File: config.mk
export PLATFORM = asap7
export DESIGN_NAME = des_core
export DESIGN_NICKNAME = d
export VERILOG_FILES = /design/src/rtl/des_core.sv
export SDC_FILE = /design/constraint.sdc
export NUM_CORES = 1
export LEC_CHECK = 0
export ABC_AREA = 1
export BUFFER_PORTS_ARGS = -buffer_cell BUFx2_ASAP7_75t_R
export CAP_MARGIN = 20
export CORE_UTILIZATION = 40
export CORNER = WC
export CTS_CLUSTER_DIAMETER = 25
export DETAILED_ROUTE_END_ITERATION = 10
export GPL_TIMING_DRIVEN = 0
export PLACE_DENSITY = 0.7
export SLEW_MARGIN = 20
export SYNTH_ARGS = -nofsm -noshare
export SYNTH_HDL_FRONTEND = slang
export SYNTH_SLANG_ARGS = --single-unit
File: constraint.sdc
# times in ps, capacitances in fF
create_clock -name i_clk -period 1010 [get_ports i_clk]
set_clock_uncertainty 20 [all_clocks]
set_input_delay 151.5 -clock i_clk [delete_from_list [all_inputs] [get_ports i_clk]]
set_output_delay 151.5 -clock i_clk [all_outputs]
set_load 2 [all_outputs]
File: src/rtl/des_core.sv
// Iterative single-DES encryption core: one Feistel round per clock through a
// shared round function, with an IDLE/ROUND/DONE sequencer.
module des_core (
  input  logic        i_clk,
  input  logic        i_rst,
  input  logic [63:0] i_cleartext,
  input  logic [63:0] i_key,
  input  logic        i_dv,
  output logic [63:0] o_ciphertext,
  output logic        o_dv
);

  typedef enum logic [1:0] {IDLE = 2'd0, ROUND = 2'd1, DONE = 2'd2} state_t;

  // Tables use 1-based bit numbers where bit 1 is the MSB of the source word.
  localparam int IP_T [64] = '{
    58, 50, 42, 34, 26, 18, 10, 2, 60, 52, 44, 36, 28, 20, 12, 4,
    62, 54, 46, 38, 30, 22, 14, 6, 64, 56, 48, 40, 32, 24, 16, 8,
    57, 49, 41, 33, 25, 17,  9, 1, 59, 51, 43, 35, 27, 19, 11, 3,
    61, 53, 45, 37, 29, 21, 13, 5, 63, 55, 47, 39, 31, 23, 15, 7};
  localparam int FP_T [64] = '{
    40, 8, 48, 16, 56, 24, 64, 32, 39, 7, 47, 15, 55, 23, 63, 31,
    38, 6, 46, 14, 54, 22, 62, 30, 37, 5, 45, 13, 53, 21, 61, 29,
    36, 4, 44, 12, 52, 20, 60, 28, 35, 3, 43, 11, 51, 19, 59, 27,
    34, 2, 42, 10, 50, 18, 58, 26, 33, 1, 41,  9, 49, 17, 57, 25};
  localparam int PC1_T [56] = '{
    57, 49, 41, 33, 25, 17,  9,  1, 58, 50, 42, 34, 26, 18,
    10,  2, 59, 51, 43, 35, 27, 19, 11,  3, 60, 52, 44, 36,
    63, 55, 47, 39, 31, 23, 15,  7, 62, 54, 46, 38, 30, 22,
    14,  6, 61, 53, 45, 37, 29, 21, 13,  5, 28, 20, 12,  4};
  localparam int PC2_T [48] = '{
    14, 17, 11, 24,  1,  5,  3, 28, 15,  6, 21, 10,
    23, 19, 12,  4, 26,  8, 16,  7, 27, 20, 13,  2,
    41, 52, 31, 37, 47, 55, 30, 40, 51, 45, 33, 48,
    44, 49, 39, 56, 34, 53, 46, 42, 50, 36, 29, 32};
  localparam int E_T [48] = '{
    32,  1,  2,  3,  4,  5,  4,  5,  6,  7,  8,  9,
     8,  9, 10, 11, 12, 13, 12, 13, 14, 15, 16, 17,
    16, 17, 18, 19, 20, 21, 20, 21, 22, 23, 24, 25,
    24, 25, 26, 27, 28, 29, 28, 29, 30, 31, 32,  1};
  localparam int P_T [32] = '{
    16,  7, 20, 21, 29, 12, 28, 17,  1, 15, 23, 26,  5, 18, 31, 10,
     2,  8, 24, 14, 32, 27,  3,  9, 19, 13, 30,  6, 22, 11,  4, 25};

  // Each S-box is 64 nibbles in row-major order, entry 0 in the top nibble.
  localparam logic [255:0] SBOX [8] = '{
    256'hE4D12FB83A6C5907_0F74E2D1A6CB9538_41E8D62BFC973A50_FC8249175B3EA06D,
    256'hF18E6B34972DC05A_3D47F28EC01A69B5_0E7BA4D158C6932F_D8A13F42B67C05E9,
    256'hA09E63F51DC7B428_D709346A285ECBF1_D6498F30B12C5AE7_1AD069874FE3B52C,
    256'h7DE3069A1285BC4F_D8B56F03472C1AE9_A690CB7DF13E5284_3F06A1D8945BC72E,
    256'h2C417AB6853FD0E9_EB2C47D150FA3986_421BAD78F9C5630E_B8C71E2D6F09A453,
    256'hC1AF92680D34E75B_AF427C9561DE0B38_9EF528C3704A1DB6_432C95FABE17608D,
    256'h4B2EF08D3C975A61_D0B7491AE35C2F86_14BDC37EAF680592_6BD814A7950FE23C,
    256'hD2846FB1A93E50C7_1FD8A374C56B0E92_7B419CE206ADF358_21E74A8DFC90356B};

  function automatic logic [63:0] f_ip(input logic [63:0] x);
    logic [63:0] y;
    for (int k = 0; k < 64; k++) y[6'(63 - k)] = x[6'(64 - IP_T[k])];
    return y;
  endfunction

  function automatic logic [63:0] f_fp(input logic [63:0] x);
    logic [63:0] y;
    for (int k = 0; k < 64; k++) y[6'(63 - k)] = x[6'(64 - FP_T[k])];
    return y;
  endfunction

  function automatic logic [55:0] f_pc1(input logic [63:0] x);
    logic [55:0] y;
    for (int k = 0; k < 56; k++) y[6'(55 - k)] = x[6'(64 - PC1_T[k])];
    return y;
  endfunction

  function automatic logic [47:0] f_pc2(input logic [55:0] x);
    logic [47:0] y;
    for (int k = 0; k < 48; k++) y[6'(47 - k)] = x[6'(56 - PC2_T[k])];
    return y;
  endfunction

  function automatic logic [47:0] f_e(input logic [31:0] x);
    logic [47:0] y;
    for (int k = 0; k < 48; k++) y[6'(47 - k)] = x[5'(32 - E_T[k])];
    return y;
  endfunction

  function automatic logic [31:0] f_p(input logic [31:0] x);
    logic [31:0] y;
    for (int k = 0; k < 32; k++) y[5'(31 - k)] = x[5'(32 - P_T[k])];
    return y;
  endfunction

  // Outer bits of each 6-bit group select the row, inner four the column.
  function automatic logic [31:0] f_sbox(input logic [47:0] x);
    logic [5:0]  six;
    logic [5:0]  idx;
    logic [31:0] y;
    y = '0;
    for (int i = 0; i < 8; i++) begin
      six = x[6'(47 - 6 * i) -: 6];
      idx = {six[5], six[0], six[4:1]};
      y[5'(31 - 4 * i) -: 4] = SBOX[i][8'(255 - 4 * int'(idx)) -: 4];
    end
    return y;
  endfunction

  state_t      state, state_nxt;
  logic [31:0] l_q, r_q;
  logic [27:0] c_q, d_q;
  logic [3:0]  cnt;

  logic        one_shift;
  logic [27:0] c_rot, d_rot;
  logic [47:0] subkey;
  logic [31:0] l_nxt, r_nxt;

  // Round datapath: rotate key halves, derive subkey, apply f and swap.
  always_comb begin
    one_shift = (cnt == 4'd0) || (cnt == 4'd1) || (cnt == 4'd8) || (cnt == 4'd15);
    c_rot     = one_shift ? {c_q[26:0], c_q[27]} : {c_q[25:0], c_q[27:26]};
    d_rot     = one_shift ? {d_q[26:0], d_q[27]} : {d_q[25:0], d_q[27:26]};
    subkey    = f_pc2({c_rot, d_rot});
    l_nxt     = r_q;
    r_nxt     = l_q ^ f_p(f_sbox(f_e(r_q) ^ subkey));
  end

  always_comb begin
    state_nxt = state;
    o_dv      = 1'b0;
    case (state)
      IDLE:    if (i_dv) state_nxt = ROUND;
      ROUND:   if (cnt == 4'd15) state_nxt = DONE;
      DONE: begin
        state_nxt = IDLE;
        o_dv      = 1'b1;
      end
      default: state_nxt = IDLE;
    endcase
  end

  always_ff @(posedge i_clk) begin
    if (i_rst) state <= IDLE;
    else       state <= state_nxt;
  end

  always_ff @(posedge i_clk) begin
    if (i_rst) begin
      l_q          <= '0;
      r_q          <= '0;
      c_q          <= '0;
      d_q          <= '0;
      cnt          <= '0;
      o_ciphertext <= '0;
    end else begin
      case (state)
        IDLE: begin
          if (i_dv) begin
            {l_q, r_q} <= f_ip(i_cleartext);
            {c_q, d_q} <= f_pc1(i_key);
            cnt        <= '0;
          end
        end
        ROUND: begin
          l_q <= l_nxt;
          r_q <= r_nxt;
          c_q <= c_rot;
          d_q <= d_rot;
          cnt <= cnt + 4'd1;
          // Final round output goes through the swap and FP straight to the result.
          if (cnt == 4'd15) o_ciphertext <= f_fp({r_nxt, l_nxt});
        end
        default: ;
      endcase
    end
  end

endmodule

### Word-level counts from Yosys, hierarchy flattened

Index checks and enable logic that the tools add are counted.
W data, S select, Z words.

| storage, ports and cells | value |
|---|---|
| logic and storage cells | 45 |
| flip-flop bits (word level) | 114 |
| input bits | 131 |

| operators by class | value |
|---|---|
| add/subtract/negate cells | 5 |
| equal/unequal tests | 7 |
| mux-type cells | 12 |
| bitwise gates (word level) | 2 |
| reductions and logical operators | 9 |
| shift operators | 4 |

Operators by type and width:

| kind | number |
|---|---|
| $shiftx A259 B8 Y3 const A | 2 |
| $shiftx A259 B8 Y2 const A | 1 |
| $shiftx A259 B8 Y4 const A | 1 |
| $mux W32 | 2 |
| $pmux W32 S2 | 1 |
| $mux W28 | 2 |
| $pmux W28 S2 | 1 |
| $sub A8 B8 Y8 const A | 4 |
| $xor A32 B32 Y32 | 1 |
| $xor A24 B24 Y24 | 1 |
| $eq A4 B4 Y1 const B | 2 |
| $pmux W4 S2 | 1 |
| $reduce_and A2 Y1 | 3 |
| $add A4 B1 Y4 const B | 1 |
| $eq A4 B1 Y1 const B | 1 |
| $logic_not A4 Y1 | 1 |
| $mux W2 | 2 |
| $mux W4 | 1 |
| $ne A2 B2 Y1 const B | 2 |
| $pmux W2 S2 | 1 |
| $logic_or A1 B1 Y1 | 3 |
| $eq A2 B1 Y1 const B | 1 |
| $eq A2 B2 Y1 const B | 1 |
| $logic_not A2 Y1 | 1 |
| 2 further kinds | 2 |

### Logic depth before layout (Yosys ltp)

Gate-level depths: netlist of the first run.

| depth | value |
|---|---|
| depth in word-level cells | 10 |
| mapped depth | 16 |
| depth with buffers taken out | 15 |

### Least setup slack after synthesis of the first run

Ideal clock, no wire load.

| timing | value |
|---|---|
| kind | flip-flop to flip-flop |
| start point | register cnt[1] |
| end point | register r_q[10] (netlist: l_nxt[10]) |
| stages on the path, launching flop included | 15 |
| required time | 960.1 ps |
| arrival time | 553.5 ps |
| path slack | 406.6 ps |
| cells stage by stage | DFFHQNx1 -> NOR2x2 -> NAND2x2 -> NAND2x2 -> BUFx12f -> NOR2x2 -> OAI21x1 -> NAND2x2 -> OA21x2 -> NOR2x2 -> INVx2 -> NAND2x1 -> AOI21x1 -> OAI21x1 -> AOI21x1 |

| between the ends | value |
|---|---|
| word-level cells in the longest chain between the ends | 10 |
| elaborated cells on any way between the ends | 13 |

Ends and longest elaborated chain:

| item | line | RTL |
|---|---|---|
| start: declaration | 109 | `logic [3:0] cnt;` |
| start signal: assignment | 167 | `cnt <= cnt + 4'd1;` |
| $eq A4 B1 Y1 / $logic_not A4 Y1 (equally long branches) | 118 | `one_shift = (cnt == 4'd0) \|\| (cnt == 4'd1) \|\| (cnt == 4'd8) \|\| (cnt == 4'd15);` |
| $logic_or A1 B1 Y1 (2 in series) | 118 |  |
| $logic_or A1 B1 Y1 * | 118 |  |
| $mux W28 * | 120 | `d_rot = one_shift ? {d_q[26:0], d_q[27]} : {d_q[25:0], d_q[27:26]};` |
| $xor A24 B24 Y24 * | 123 | `r_nxt = l_q ^ f_p(f_sbox(f_e(r_q) ^ subkey));` |
| $sub A8 B8 Y8 * | 101 | `y[5'(31 - 4 * i) -: 4] = SBOX[i][8'(255 - 4 * int'(idx)) -: 4];` |
| $shiftx A259 B8 Y4 * | 101 |  |
| $xor A32 B32 Y32 * | 123 |  |
| $pmux W32 S2 * | 154 | `case (state)` |
| end signal: assignment | 157 | `{l_q, r_q} <= f_ip(i_cleartext);` |
| end signal: assignment | 164 | `r_q <= r_nxt;` |
| end: declaration | 107 | `logic [31:0] l_q, r_q;` |

Every way passes the cells marked *; elsewhere a longest branch is shown, timed or not.
A chain may end at the register's enable or synchronous reset.

### Worst setup path in the final report of the first run

| timing | value |
|---|---|
| start point | register cnt[1] |
| end point | register r_q[0] (netlist: l_nxt[0]) |

Same word-level chain as after synthesis.

==> results.md, run 1 <==
- Overall Global Routing Usage: 8.61%
- Maximum vdd drop: 0.667 mV
- Worst path max stage delay: 125 ps
- Die Span Y: 16.2 um
- Vias in the first global route: 5,642
- # setup viols final: 0
- Hold Startpoint: l_nxt[20]
- Synth Instances: 692
- Worst hold path class: flop to flop
- Worst-path maximum fanout: 10
- TritonCTS buffer count: 9
- Worst-path cell chain: NAND2x2 -> OAI21x1 -> NAND2x2 -> BUFx12f -> NOR2x1 -> OAI21x1 -> NAND2x2 -> AOI21x1 -> NAND2x1 -> INVx2 -> OAI21x1 -> AOI21x1 -> OAI21x1 -> AOI21x1
- Power Density: 1890 nW/um^2
- Yosys warns: 1
- CP Class: flop to flop
- Die Wd: 16.2 um
- Largest net degree at the start of global routing: 14
- Drt wl/cell: 2.01 um
- Row count: 52
- DRC: 0
- Worst setup path startpoint: cnt[1]
- F_max: 1.48 GHz
- Wire length on M2: 689 um
- Post-CTS setup buffers: 0
- Status: finished, final reports clean
- I/O Buffers: 47
- Post-cts sizing count: 0
- Antenna Violating Nets Remaining: 0
- TritonRoute pass-1 iters: 4
- HPWL after DPL: 1.46 mm
- Critical path's top delay family: compound AO/OA/AOI/OAI gates
- Setup crit start kind: flop
- Clock transition at the registers of the reported paths: 38 ps
- Worst R2R Start: cnt[1]
- Layout area overhead: 12.7%
- DR vias: 6,085
- CTS tree: built
- Via density: 6.72
- Fin. Hold Viols: 0
- WP data required: 1060 ps
- Worst rel slew slack: 48.5%
- #FFs+latches synth: 76
- Worst-Skew Late Latency: 96 ps
- First-pass GRT wire length: 2.85 mm
- Final #Nets: 928
- # clock sinks: 76
- 1st-iter DRT viols: 113
- Post-Syn Area: 80.6 um^2
- Most common cell on crit path: OAI21x1
- Final WL: 1.82 mm
- Avg Cell Area, Syn: 0.117 um^2
- Setup TNS: 0 ps
- Wire length on M3: 863 um
- Clock period minus worst slack: 676 ps
- Die area: 262 um^2
- Clock Path Buffers: 2
- Root Driver: BUFx4
- Non-Filler Instances: 906
- Worst Setup End Kind: flop
- H-tree levels: 3
- Grt total ovfl: 0
- Fill cell count: 1,070
- Placed insts: 890
- Critical path's slowest cell: DFFHQNx1
- RSZ-0062 raised after global routing: no
- WP data arrival: 726 ps
- Initial Util: 40.6%
- Final worst-path cycle share: 66.9%
- Slew at the pin closest to its max-slew limit: 165 ps
- Cell variety after synth: 33
- Leak: 1170 nW
- Slew Limit Fails: 0
- Sequential area share after synthesis: 27.5%
- Share of layout cells above drive strength 1: 31.2%
- CORE AREA: 199 um^2
- Hold_buf cts: 0
- Gpl congestion: 0.614
- IO Pins: 196
- M4 wire len: 196 um
- WP buf/inv: 2
- Inserted Diodes: 0
- Max-cap violations: 0
- Flop2flop setup slack: 334 ps
cell type report:
class / instances / area (um^2) / area share [%]
plain buffers: 79 / 6.28 / 6.91
clock buffers: 12 / 1.40 / 1.54
clock inverters: 4 / 0.365 / 0.401
inverters: 92 / 4.14 / 4.55
multi-input cells: 444 / 48.0 / 52.8
flip-flops and latches: 76 / 22.2 / 24.4
well taps: 104 / 3.03 / 3.34
tie cells: 48 / 2.10 / 2.31
repair buffers: 47 / 3.43 / 3.77
path summary, 6_finish.rpt:
kind,end,depth (start not counted)
max,l_nxt[0],14
min,o_ciphertext[29],2
max reg2reg,l_nxt[0],14
min reg2reg,o_ciphertext[29],2
where the power goes:
group / internal, W / switching (W) / total (W) / leakage [nW]
sequential: 0.0000734 / 0.00000262 / 0.0000762 / 199
combinational: 0.0000187 / 0.0000287 / 0.0000483 / 936
clock: 0.0000215 / 0.0000257 / 0.0000472 / 30.3
cells by family after synthesis:
| kind of cell | Yosys count | share of synthesized area [%] |
|---|---|---|
| AOI/OAI and AO/OA | 259 | 37.1 |
| xor gates and xnor gates | 3 | 0.597 |
| buffers and inverters | 171 | 12.9 |
| DFF | 76 | 27.5 |
| other | 1 | 0.0542 |
| and+or+nand+nor | 182 | 21.9 |
synth_stat cells, drive strengths merged:
cell type	n	area [um^2]
AOI22	1	0.146
OAI22	4	0.583
AO22	35	4.59
BUF	79	6.28
NAND2	78	7.70
INV	92	4.14
OR3	1	0.0875
XOR2	3	0.481
OA22	1	0.146
AOI21	62	7.23
NOR3	1	0.160
AO21	27	2.36
NOR2	50	4.72
TIELO	1	0.0437
AOI221	2	0.408
AND2	40	3.56
OA211	1	0.117
AND3	7	0.612
OA21	35	3.57
DFFHQN	76	22.2
AO32	13	1.52
NAND3	5	0.802
OAI21	76	8.86
AOI211	2	0.350
stage by stage:
| step | utilization, % | instance area (um^2) | setup slack, ps | hold slack [ps] | total power [W] |
|---|---|---|---|---|---|
| global placement | 44.9 | 89.2 | 348 | 73.6 | 0.000127 |
| CTS | 45.8 | 90.9 | 337 | 66.6 | 0.000172 |
| floorplan | - | 82.7 | 407 | 70.4 | 0.000120 |
| global route | 45.8 | 90.9 | 305 | 64.0 | 0.000177 |
| finish | 45.8 | 90.9 | 334 | 68.7 | 0.000172 |
| detailed placement | 44.9 | 89.2 | 346 | 73.6 | 0.000127 |
state kept, by name (all words and copies together) (netlist names):
signal        cells
cnt               4
d_q              28
l_nxt            20
l_q               6
o_ciphertext     16
state             2
layer usage:
layer / global-route usage, % / vias up / share of wire, %
M7: 0 / - / 0
M6: 0 / 0 / 0
M5: 2.31 / 0 / 3.8
M4: 2.99 / 76 / 11
M3: 16.9 / 365 / 47
M2: 19.7 / 3228 / 38
M1: - / 2416 / -
cell usage in the layout, fill, tap and decap left out, types with 2 or more instances in the layout:
cell,instances
AND2x2,39
OAI21x1,76
BUFx2,122
AOI211x1,2
OAI22x1,4
BUFx10,2
BUFx4,10
OA21x2,35
NAND2x2,15
AOI221x1,2
TIELOx1,48
INVx1,85
NOR2x1,44
NAND3x1,5
BUFx12f,2
AOI21x1,62
AO21x1,27
NAND2x1,63
DFFHQNx1,76
INVx2,6
INVx3,3
XOR2x2,3
AO22x1,35
NOR2x2,6
AO32x1,13
AND3x1,7
worst register-to-register path: stages, from the launching register on:
cell,delay (ps)
DFFHQNx1,125
NAND2x2,43
OAI21x1,66
NAND2x2,81
BUFx12f,52
NOR2x1,21
OAI21x1,28
NAND2x2,37
AOI21x1,51
NAND2x1,33
INVx2,17
OAI21x1,17
AOI21x1,23
OAI21x1,18
AOI21x1,20
No activity file was read; power rests on OpenSTA's default activity.
==> run 2, diff against run 1 <==
--- a/config.mk
+++ b/config.mk
@@ -5,7 +5,7 @@
 export SDC_FILE = /design/constraint.sdc
 export NUM_CORES = 1
 export LEC_CHECK = 0
-export ABC_AREA = 1
+export ABC_AREA = 0
 export BUFFER_PORTS_ARGS = -buffer_cell BUFx2_ASAP7_75t_R
 export CAP_MARGIN = 20
 export CORE_UTILIZATION = 40
@@ -13,7 +13,7 @@
 export CTS_CLUSTER_DIAMETER = 25
 export DETAILED_ROUTE_END_ITERATION = 10
 export GPL_TIMING_DRIVEN = 0
-export PLACE_DENSITY = 0.7
+export PLACE_DENSITY = 0.71
 export SLEW_MARGIN = 20
 export SYNTH_ARGS = -nofsm -noshare
 export SYNTH_HDL_FRONTEND = slang
==> constraint.sdc (replaced) <==
# times in ps, capacitances in fF
create_clock -name i_clk -period 670 [get_ports i_clk]
set_clock_uncertainty 20 [all_clocks]
set_input_delay 100.5 -clock i_clk [delete_from_list [all_inputs] [get_ports i_clk]]
set_output_delay 100.5 -clock i_clk [all_outputs]
set_load 2 [all_outputs]
==> results.md, run 2 <==
- Status: finished, final reports clean (unchanged)
- Synth Instances: 535 (was 692)
- DRC: 0 (unchanged)
- Top_reg_cell synth: DFFHQNx1 (unchanged)
- # setup viols final: 0 (unchanged)
- Placed Area: 74.9 um^2 (was 89.2 um^2)
- Clock period minus worst slack: 654 ps (was 676 ps)
- Most common cell in the netlist: BUFx2 (was INVx1)
- Worst R2R Start: cnt[1] (unchanged)
- Wire length on M3: 729 um (was 863 um)
- Grt total ovfl: 0 (unchanged)
- Clock transition at the registers of the reported paths: 38 ps (about the same)
- Drt wl/cell: 1.96 um (was 2.01 um)
- Fill cell count: 843 (was 1,070)
- Fin. Hold Viols: 0 (unchanged)
- Final worst-path cycle share: 97.6% (was 66.9%)
- TritonRoute pass-1 iters: 4 (unchanged)
- Worst hold path class: primary input to flop (was flop to flop)
- Worst rel slew slack: 67.7% (was 48.5%)
- Asr flop ratio synth: 0% (unchanged)
- Yosys top cell area share: 33.2% (was 27.5%)
- Max FFs per register: 28 (unchanged)
- Worst Setup End Kind: flop (unchanged)
- CORE AREA: 163 um^2 (was 199 um^2)
- IO Pins: 196 (unchanged)
- Hold_buf cts: 0 (unchanged)
- DR vias: 4,890 (was 6,085)
- Final Cell Area: 77.6 um^2 (was 90.9 um^2)
- Worst reg2reg endpoint: l_nxt[0] (unchanged)
- Leak: 1040 nW (was 1170 nW)
- Root Driver: BUFx4 (unchanged)
- Layout area overhead: 16.3% (was 12.7%)
- Hold endpoint: d_q[11] (was o_ciphertext[29])
- Hold path depth: 4 (was 2)
- Overall Global Routing Usage: 8.09% (was 8.61%)
- Most frequent cells after synthesis: 85 x BUFx2, 76 x DFFHQNx1, 56 x INVx1, 50 x AND2x2 (was 85 x INVx1, 76 x DFFHQNx1, 76 x OAI21x1, 74 x BUFx2, 63 x NAND2x1)
- CTS tree: built (unchanged)
- Setup TNS: 0 ps (unchanged)
- Commonest non-fill, non-tap cell in the layout: BUFx2 (unchanged)
- First-pass GRT wire length: 2.29 mm (was 2.85 mm)
- Die Span Y: 14.9 um (was 16.2 um)
- #FFs+latches synth: 76 (unchanged)
- WP data required: 721 ps (was 1060 ps)
- Via density: 6.57 (was 6.72)
- HPWL after DPL: 1.14 mm (was 1.46 mm)
- Final WL: 1.46 mm (was 1.82 mm)
- Slew Limit Fails: 0 (unchanged)
- F_max: 1.53 GHz (was 1.48 GHz)
- Antenna Violating Nets Remaining: 0 (unchanged)
- Inserted Diodes: 0 (unchanged)
- Cell variety after synth: 41 (was 33)
- Power Density: 3310 nW/um^2 (was 1890 nW/um^2)
- I/O Buffers: 47 (unchanged)
- R2R cell count: 10 (was 14)
- CP Class: flop to flop (unchanged)
- Maximum vdd drop: 0.982 mV (was 0.667 mV)
- Avg Cell Area, Syn: 0.125 um^2 (was 0.117 um^2)
- Row count: 47 (was 52)
- WP data arrival: 704 ps (was 726 ps)
- Max-cap violations: 0 (unchanged)
- Most frequent cells in the layout: 137 x BUFx2, 76 x DFFHQNx1, 56 x INVx1 (was 122 x BUFx2, 85 x INVx1, 76 x OAI21x1, 76 x DFFHQNx1, 63 x NAND2x1)
- Hold Startpoint: i_key[3] (was l_nxt[20])
- Synth area leader: DFFHQNx1 (unchanged)
- # clock sinks: 76 (unchanged)
- Largest net degree at the start of global routing: 15 (was 14)
- Worst-Skew Late Latency: 97 ps (was 96 ps)
- TritonCTS buffer count: 9 (unchanged)
- H-tree levels: 3 (unchanged)
- Clock Path Buffers: 2 (unchanged)
- Initial Util: 40.9% (was 40.6%)
- Gpl congestion: 0.578 (was 0.614)
- Worst-path maximum fanout: 10 (unchanged)
- 1st-iter DRT viols: 69 (was 113)
- Flop2flop setup slack: 16 ps (was 334 ps)
- Synth area leaders: DFFHQNx1 33%, BUFx2 9.3%, OAI22x1 8.3% (was DFFHQNx1 27%, OAI21x1 11%, AOI21x1 9.0%)
- Slew at the pin closest to its max-slew limit: 103 ps (was 165 ps)
- Wire length on M2: 516 um (was 689 um)
- Final #Nets: 776 (was 928)
- M4 wire len: 136 um (was 196 um)
- Post-Syn Area: 66.7 um^2 (was 80.6 um^2)
- Vias in the first global route: 4,612 (was 5,642)
- Setup crit start kind: flop (unchanged)
- Die area: 222 um^2 (was 262 um^2)
- Largest Register: d_q (unchanged)
- RSZ-0062 raised after global routing: no (unchanged)
- Share of layout cells above drive strength 1: 44.2% (was 31.2%)
- Die Wd: 14.9 um (was 16.2 um)
- Sequential area share after synthesis: 33.2% (was 27.5%)
- Yosys warns: 1 (unchanged)
==> run 2: cell types whose count changed in the layout (fill, tap and decap cells not counted), sizes merged, moves of 34 or more <==
cell / previous run / this run
AOI21: 62 / 4
NAND2: 78 / 31
NOR2: 50 / 13
OAI21: 76 / 3
OAI22: 4 / 38
INV: 96 / 59
==> run 2: where the power goes <==
group | internal, W | leakage (nW) | switching, W
combinational | 0.0000297 | 803 | 0.0000300
sequential | 0.000110 | 199 | 0.00000441
clock | 0.0000409 | 38.2 | 0.0000408
==> run 2: through the flow <==
stage	total power (W)	util, %	hold slack [ps]	cells	setup slack, ps
3_5_place_dp	0.000179	46.0	57.6	723	17.4
2_1_floorplan	0.000170	-	54.6	582	61.4
4_1_cts	0.000257	47.4	33.4	739	11.0
5_1_grt	0.000265	47.6	28.5	744	2.71
6_report	0.000257	47.6	36.8	744	16.4
3_3_place_gp	0.000178	46.0	56.8	723	25.4
==> run 2: worst max path at each step <==
stage / cells past startpoint / slack [ps] / startpoint / endpoint
after floorplan: 10 / 61 / cnt[2] / l_nxt[0]
after global placement: 10 / 25 / cnt[2] / l_nxt[0]
after detailed placement: 11 / 17 / cnt[2] / l_nxt[13]
after CTS: 10 / 11 / cnt[2] / l_nxt[0]
after global routing: 10 / 3 / cnt[1] / l_nxt[0]
final: 10 / 16 / cnt[1] / l_nxt[0]
==> run 2: repair_timing <==
item	in CTS	in global routing
endpoints found under the setup margin	0	2
gates resized for setup	0	0
setup buffers	0	5
==> run 2: logic make-up (layout without fill, tap and decap cells) <==
logic type	count (synthesis)	after routing	share of synthesized area (%)
buffers and inverters	145	213	13.7
DFF	76	76	33.2
adders and majority gates	1	1	0.197
other	1	48	0.0656
xor gates and xnor gates	23	23	5.73
and+or+nand+nor	130	130	17.5
AOI/OAI and AO/OA	159	159	29.6
==> run 2: area by class of cell <==
cell class / instances / area (um^2) / area share, %
Buffer: 89 / 6.69 / 8.62
Multi-Input combinational cell: 313 / 35.4 / 45.6
Clock buffer: 12 / 1.68 / 2.16
Tap cell: 94 / 2.74 / 3.53
Timing Repair Buffer: 52 / 3.79 / 4.88
Tie cell: 48 / 2.10 / 2.70
Clock inverter: 4 / 0.642 / 0.826
Sequential cell: 76 / 22.2 / 28.5
Inverter: 56 / 2.45 / 3.16
==> run 2: per-layer routing <==
| metal | vias up | part of all wire [%] | GRT usage (%) |
|---|---|---|---|
| M2 | 2593 | 35 | 16.4 |
| M7 | - | 0 | 0 |
| M3 | 289 | 50 | 16.8 |
| M6 | 0 | 0 | 0 |
| M4 | 70 | 9.3 | 2.72 |
| M5 | 0 | 5.2 | 3.34 |
| M1 | 1938 | - | - |
==> run 2: worst max-delay path, cell delays in order (launching register included) <==
cell and delay [ps]:
DFFHQNx1 106, OR4x2 93, OAI21x1 30, BUFx4f 48, AO21x1 57, XNOR2x2 72, AO32x1 53, AO211x2 37
AO221x1 53, XNOR2x1 35, OAI22x1 22
==> run 3, diff against run 2 <==
--- a/config.mk
+++ b/config.mk
@@ -8,12 +8,14 @@
 export ABC_AREA = 0
 export BUFFER_PORTS_ARGS = -buffer_cell BUFx2_ASAP7_75t_R
 export CAP_MARGIN = 20
-export CORE_UTILIZATION = 40
+export CELL_PAD_IN_SITES_DETAIL_PLACEMENT = 0
+export CELL_PAD_IN_SITES_GLOBAL_PLACEMENT = 1
+export CORE_UTILIZATION = 38
 export CORNER = WC
 export CTS_CLUSTER_DIAMETER = 25
 export DETAILED_ROUTE_END_ITERATION = 10
 export GPL_TIMING_DRIVEN = 0
-export PLACE_DENSITY = 0.71
+export PLACE_DENSITY = 0.86
 export SLEW_MARGIN = 20
 export SYNTH_ARGS = -nofsm -noshare
 export SYNTH_HDL_FRONTEND = slang
==> results.md, run 3 (synthesized netlist as in run 2, its figures left out) <==
- # setup viols final: 0 (unchanged)
- Die area: 233 um^2 (was 222 um^2)
- IO Pins: 196 (unchanged)
- Register share of total power: 44.6% (was 44.7%)
- Die Wd: 15.3 um (was 14.9 um)
- Worst hold path class: primary input to flop (unchanged)
- CP Class: flop to flop (unchanged)
- H-tree levels: 3 (unchanged)
- Hold endpoint: d_q[17] (was d_q[11])
- Via density: 6.63 (was 6.57)
- TritonCTS buffer count: 9 (unchanged)
- # clock sinks: 76 (unchanged)
- Flop2flop setup slack: 14 ps (was 16 ps)
- R2R cell count: 10 (unchanged)
- I/O Buffers: 47 (unchanged)
- Layout area overhead: 16.1% (was 16.3%)
- Slew Limit Fails: 0 (unchanged)
- Clock Path Buffers: 2 (unchanged)
- WP data required: 719 ps (was 721 ps)
- Final worst-path cycle share: 97.9% (was 97.6%)
- Worst Setup End Kind: flop (unchanged)
- F_max: 1.52 GHz (was 1.53 GHz)
- Hold_buf cts: 0 (unchanged)
- Power Density: 3330 nW/um^2 (was 3310 nW/um^2)
- DRC: 0 (unchanged)
- Hold WS: 37.6 ps (was 36.8 ps)
- Slew at the pin closest to its max-slew limit: 105 ps (was 103 ps)
- Comb power frac: 23.4% (was 23.5%)
- Post-cts sizing count: 0 (unchanged)
- Worst rel slew slack: 67.3% (was 67.7%)
- Commonest non-fill, non-tap cell in the layout: BUFx2 (unchanged)
- Antenna Violating Nets Remaining: 0 (unchanged)
- Fin. Hold Viols: 0 (unchanged)
- Final WL: 1.47 mm (was 1.46 mm)
- Vias in the first global route: 4,561 (was 4,612)
- Largest net degree at the start of global routing: 14 (was 15)
- Inserted Diodes: 0 (unchanged)
- Worst-Skew Late Latency: 94 ps (was 97 ps)
- Worst-path maximum fanout: 10 (unchanged)
- Max FFs per register: 28 (unchanged)
- Sw frac: 28.4% (was 29.2%)
- Sw Pwr: 0.0000733 W (was 0.0000751 W)
- Clock period minus worst slack: 656 ps (was 654 ps)
- Largest Register: d_q (unchanged)
- Worst-path cell chain: OR4x2 -> OAI21x1 -> BUFx4f -> AO21x1 -> XNOR2x2 -> AO32x1 -> AO211x2 -> AO221x1 -> XNOR2x1 -> OAI22x1 (unchanged)
- Overall Global Routing Usage: 7.72% (was 8.09%)
- Die Span Y: 15.3 um (was 14.9 um)
- Clock transition at the registers of the reported paths: 38 ps (about the same)
- RSZ-0062 raised after global routing: no (unchanged)
- Row count: 48 (was 47)
- Clock network power share: 32.0% (was 31.8%)
- WP data arrival: 705 ps (was 704 ps)
- Status: finished, final reports clean (unchanged)
- CORE AREA: 171 um^2 (was 163 um^2)
- 1st-iter DRT viols: 85 (was 69)
- Final #Nets: 775 (was 776)
- First-pass GRT wire length: 2.26 mm (was 2.29 mm)
- Hold Startpoint: i_key[18] (was i_key[3])
- DR vias: 4,943 (was 4,890)
- Gpl congestion: 0.572 (was 0.578)
- Max-cap violations: 0 (unchanged)
- Drt wl/cell: 1.97 um (was 1.96 um)
- Worst path max stage delay: 106 ps (about the same)
- Worst R2R Start: cnt[1] (unchanged)
- CTS tree: built (unchanged)
- HPWL after DPL: 1.14 mm (about the same)
- Internal cell power: 0.000184 W (was 0.000181 W)
- Worst reg2reg endpoint: l_nxt[0] (unchanged)
- Leak: 1040 nW (about the same)
- Hold path depth: 4 (unchanged)
- Root Driver: BUFx4 (unchanged)
- Setup TNS: 0 ps (unchanged)
- Share of layout cells above drive strength 1: 44.1% (was 44.2%)
- Critical path's slowest cell: DFFHQNx1 (unchanged)
- Setup crit start kind: flop (unchanged)
- TritonRoute pass-1 iters: 5 (was 4)
- Maximum vdd drop: 1.19 mV (was 0.982 mV)
- Most frequent cells in the layout: 135 x BUFx2, 76 x DFFHQNx1, 56 x INVx1 (was 137 x BUFx2, 76 x DFFHQNx1, 56 x INVx1)
- Grt total ovfl: 0 (unchanged)
- Initial Util: 39.1% (was 40.9%)
[run 3: metrics by stage]
| step | instances | utilization (%) | worst slack [ps] | total power (W) | instance area (um^2) |
|---|---|---|---|---|---|
| floorplan | 582 | - | 61.4 | 0.000170 | 68.8 |
| global placement | 725 | 43.9 | 22.4 | 0.000178 | 75.0 |
| detailed placement | 725 | 43.9 | 20.3 | 0.000179 | 75.0 |
| CTS | 741 | 45.2 | 9.69 | 0.000258 | 77.1 |
| global route | 745 | 45.3 | 0.555 | 0.000265 | 77.4 |
| finish | 745 | 45.3 | 14.1 | 0.000258 | 77.4 |
[run 3: layout make-up]
cell class | count | area [um^2]
buffer | 89 | 6.69
fill | 868 | 93.3
clock inverter | 3 | 0.277
timing repair buffer | 51 | 3.75
sequential | 76 | 22.2
inverter | 56 | 2.45
tie | 48 | 2.10
multi-input combinational | 313 | 35.4
tap | 96 | 2.80
clock buffer | 13 | 1.84
[run 3: how the worst max path moves through the flow]
| stage | startpoint | end | slack (ps) | cells past startpoint |
|---|---|---|---|---|
| global route | cnt[1] | l_nxt[0] | 0.6 | 10 |
| floorplan | cnt[2] | l_nxt[0] | 61 | 10 |
| finish | cnt[1] | l_nxt[0] | 14 | 10 |
| detailed placement | cnt[0] | l_nxt[0] | 20 | 10 |
| CTS | cnt[0] | l_nxt[0] | 10 | 10 |
| global placement | cnt[0] | l_nxt[0] | 22 | 10 |
[run 3: layer usage]
metal	share of wire, %	track usage (%)	vias to the layer above	routed length (um)
M1	-	-	1936	-
M2	38	17.5	2594	558
M3	47	14.9	334	687
M4	10	2.44	79	153
M5	4.8	2.82	0	70
M6	0	0	0	0
M7	0	0	-	0
[run 3: timing repair]
item	4_1_cts	5_1_grt
endpoints found under the setup margin	0	1
setup buffers	0	4
endpoints found under the hold margin	0	0
[run 3: critical path: cells and delay by family (launching register included)]
| kind | cells | cell delay [ps] |
|---|---|---|
| flip-flops | 1 | 106 |
| AO/OA/AOI/OAI | 6 | 249 |
| buffers and inverters | 1 | 48 |
| XOR/XNOR | 2 | 108 |
| AND/OR/NAND/NOR | 1 | 96 |
[run 3: power groups by stage]
stage | sequential, W | combinational, W | clock, W
after floorplan | 0.000119 | 0.0000516 | 0
after global placement | 0.000119 | 0.0000588 | 0
after detailed placement | 0.000119 | 0.0000595 | 0
after CTS | 0.000115 | 0.0000597 | 0.0000829
after global routing | 0.000115 | 0.0000632 | 0.0000861
final | 0.000115 | 0.0000605 | 0.0000825
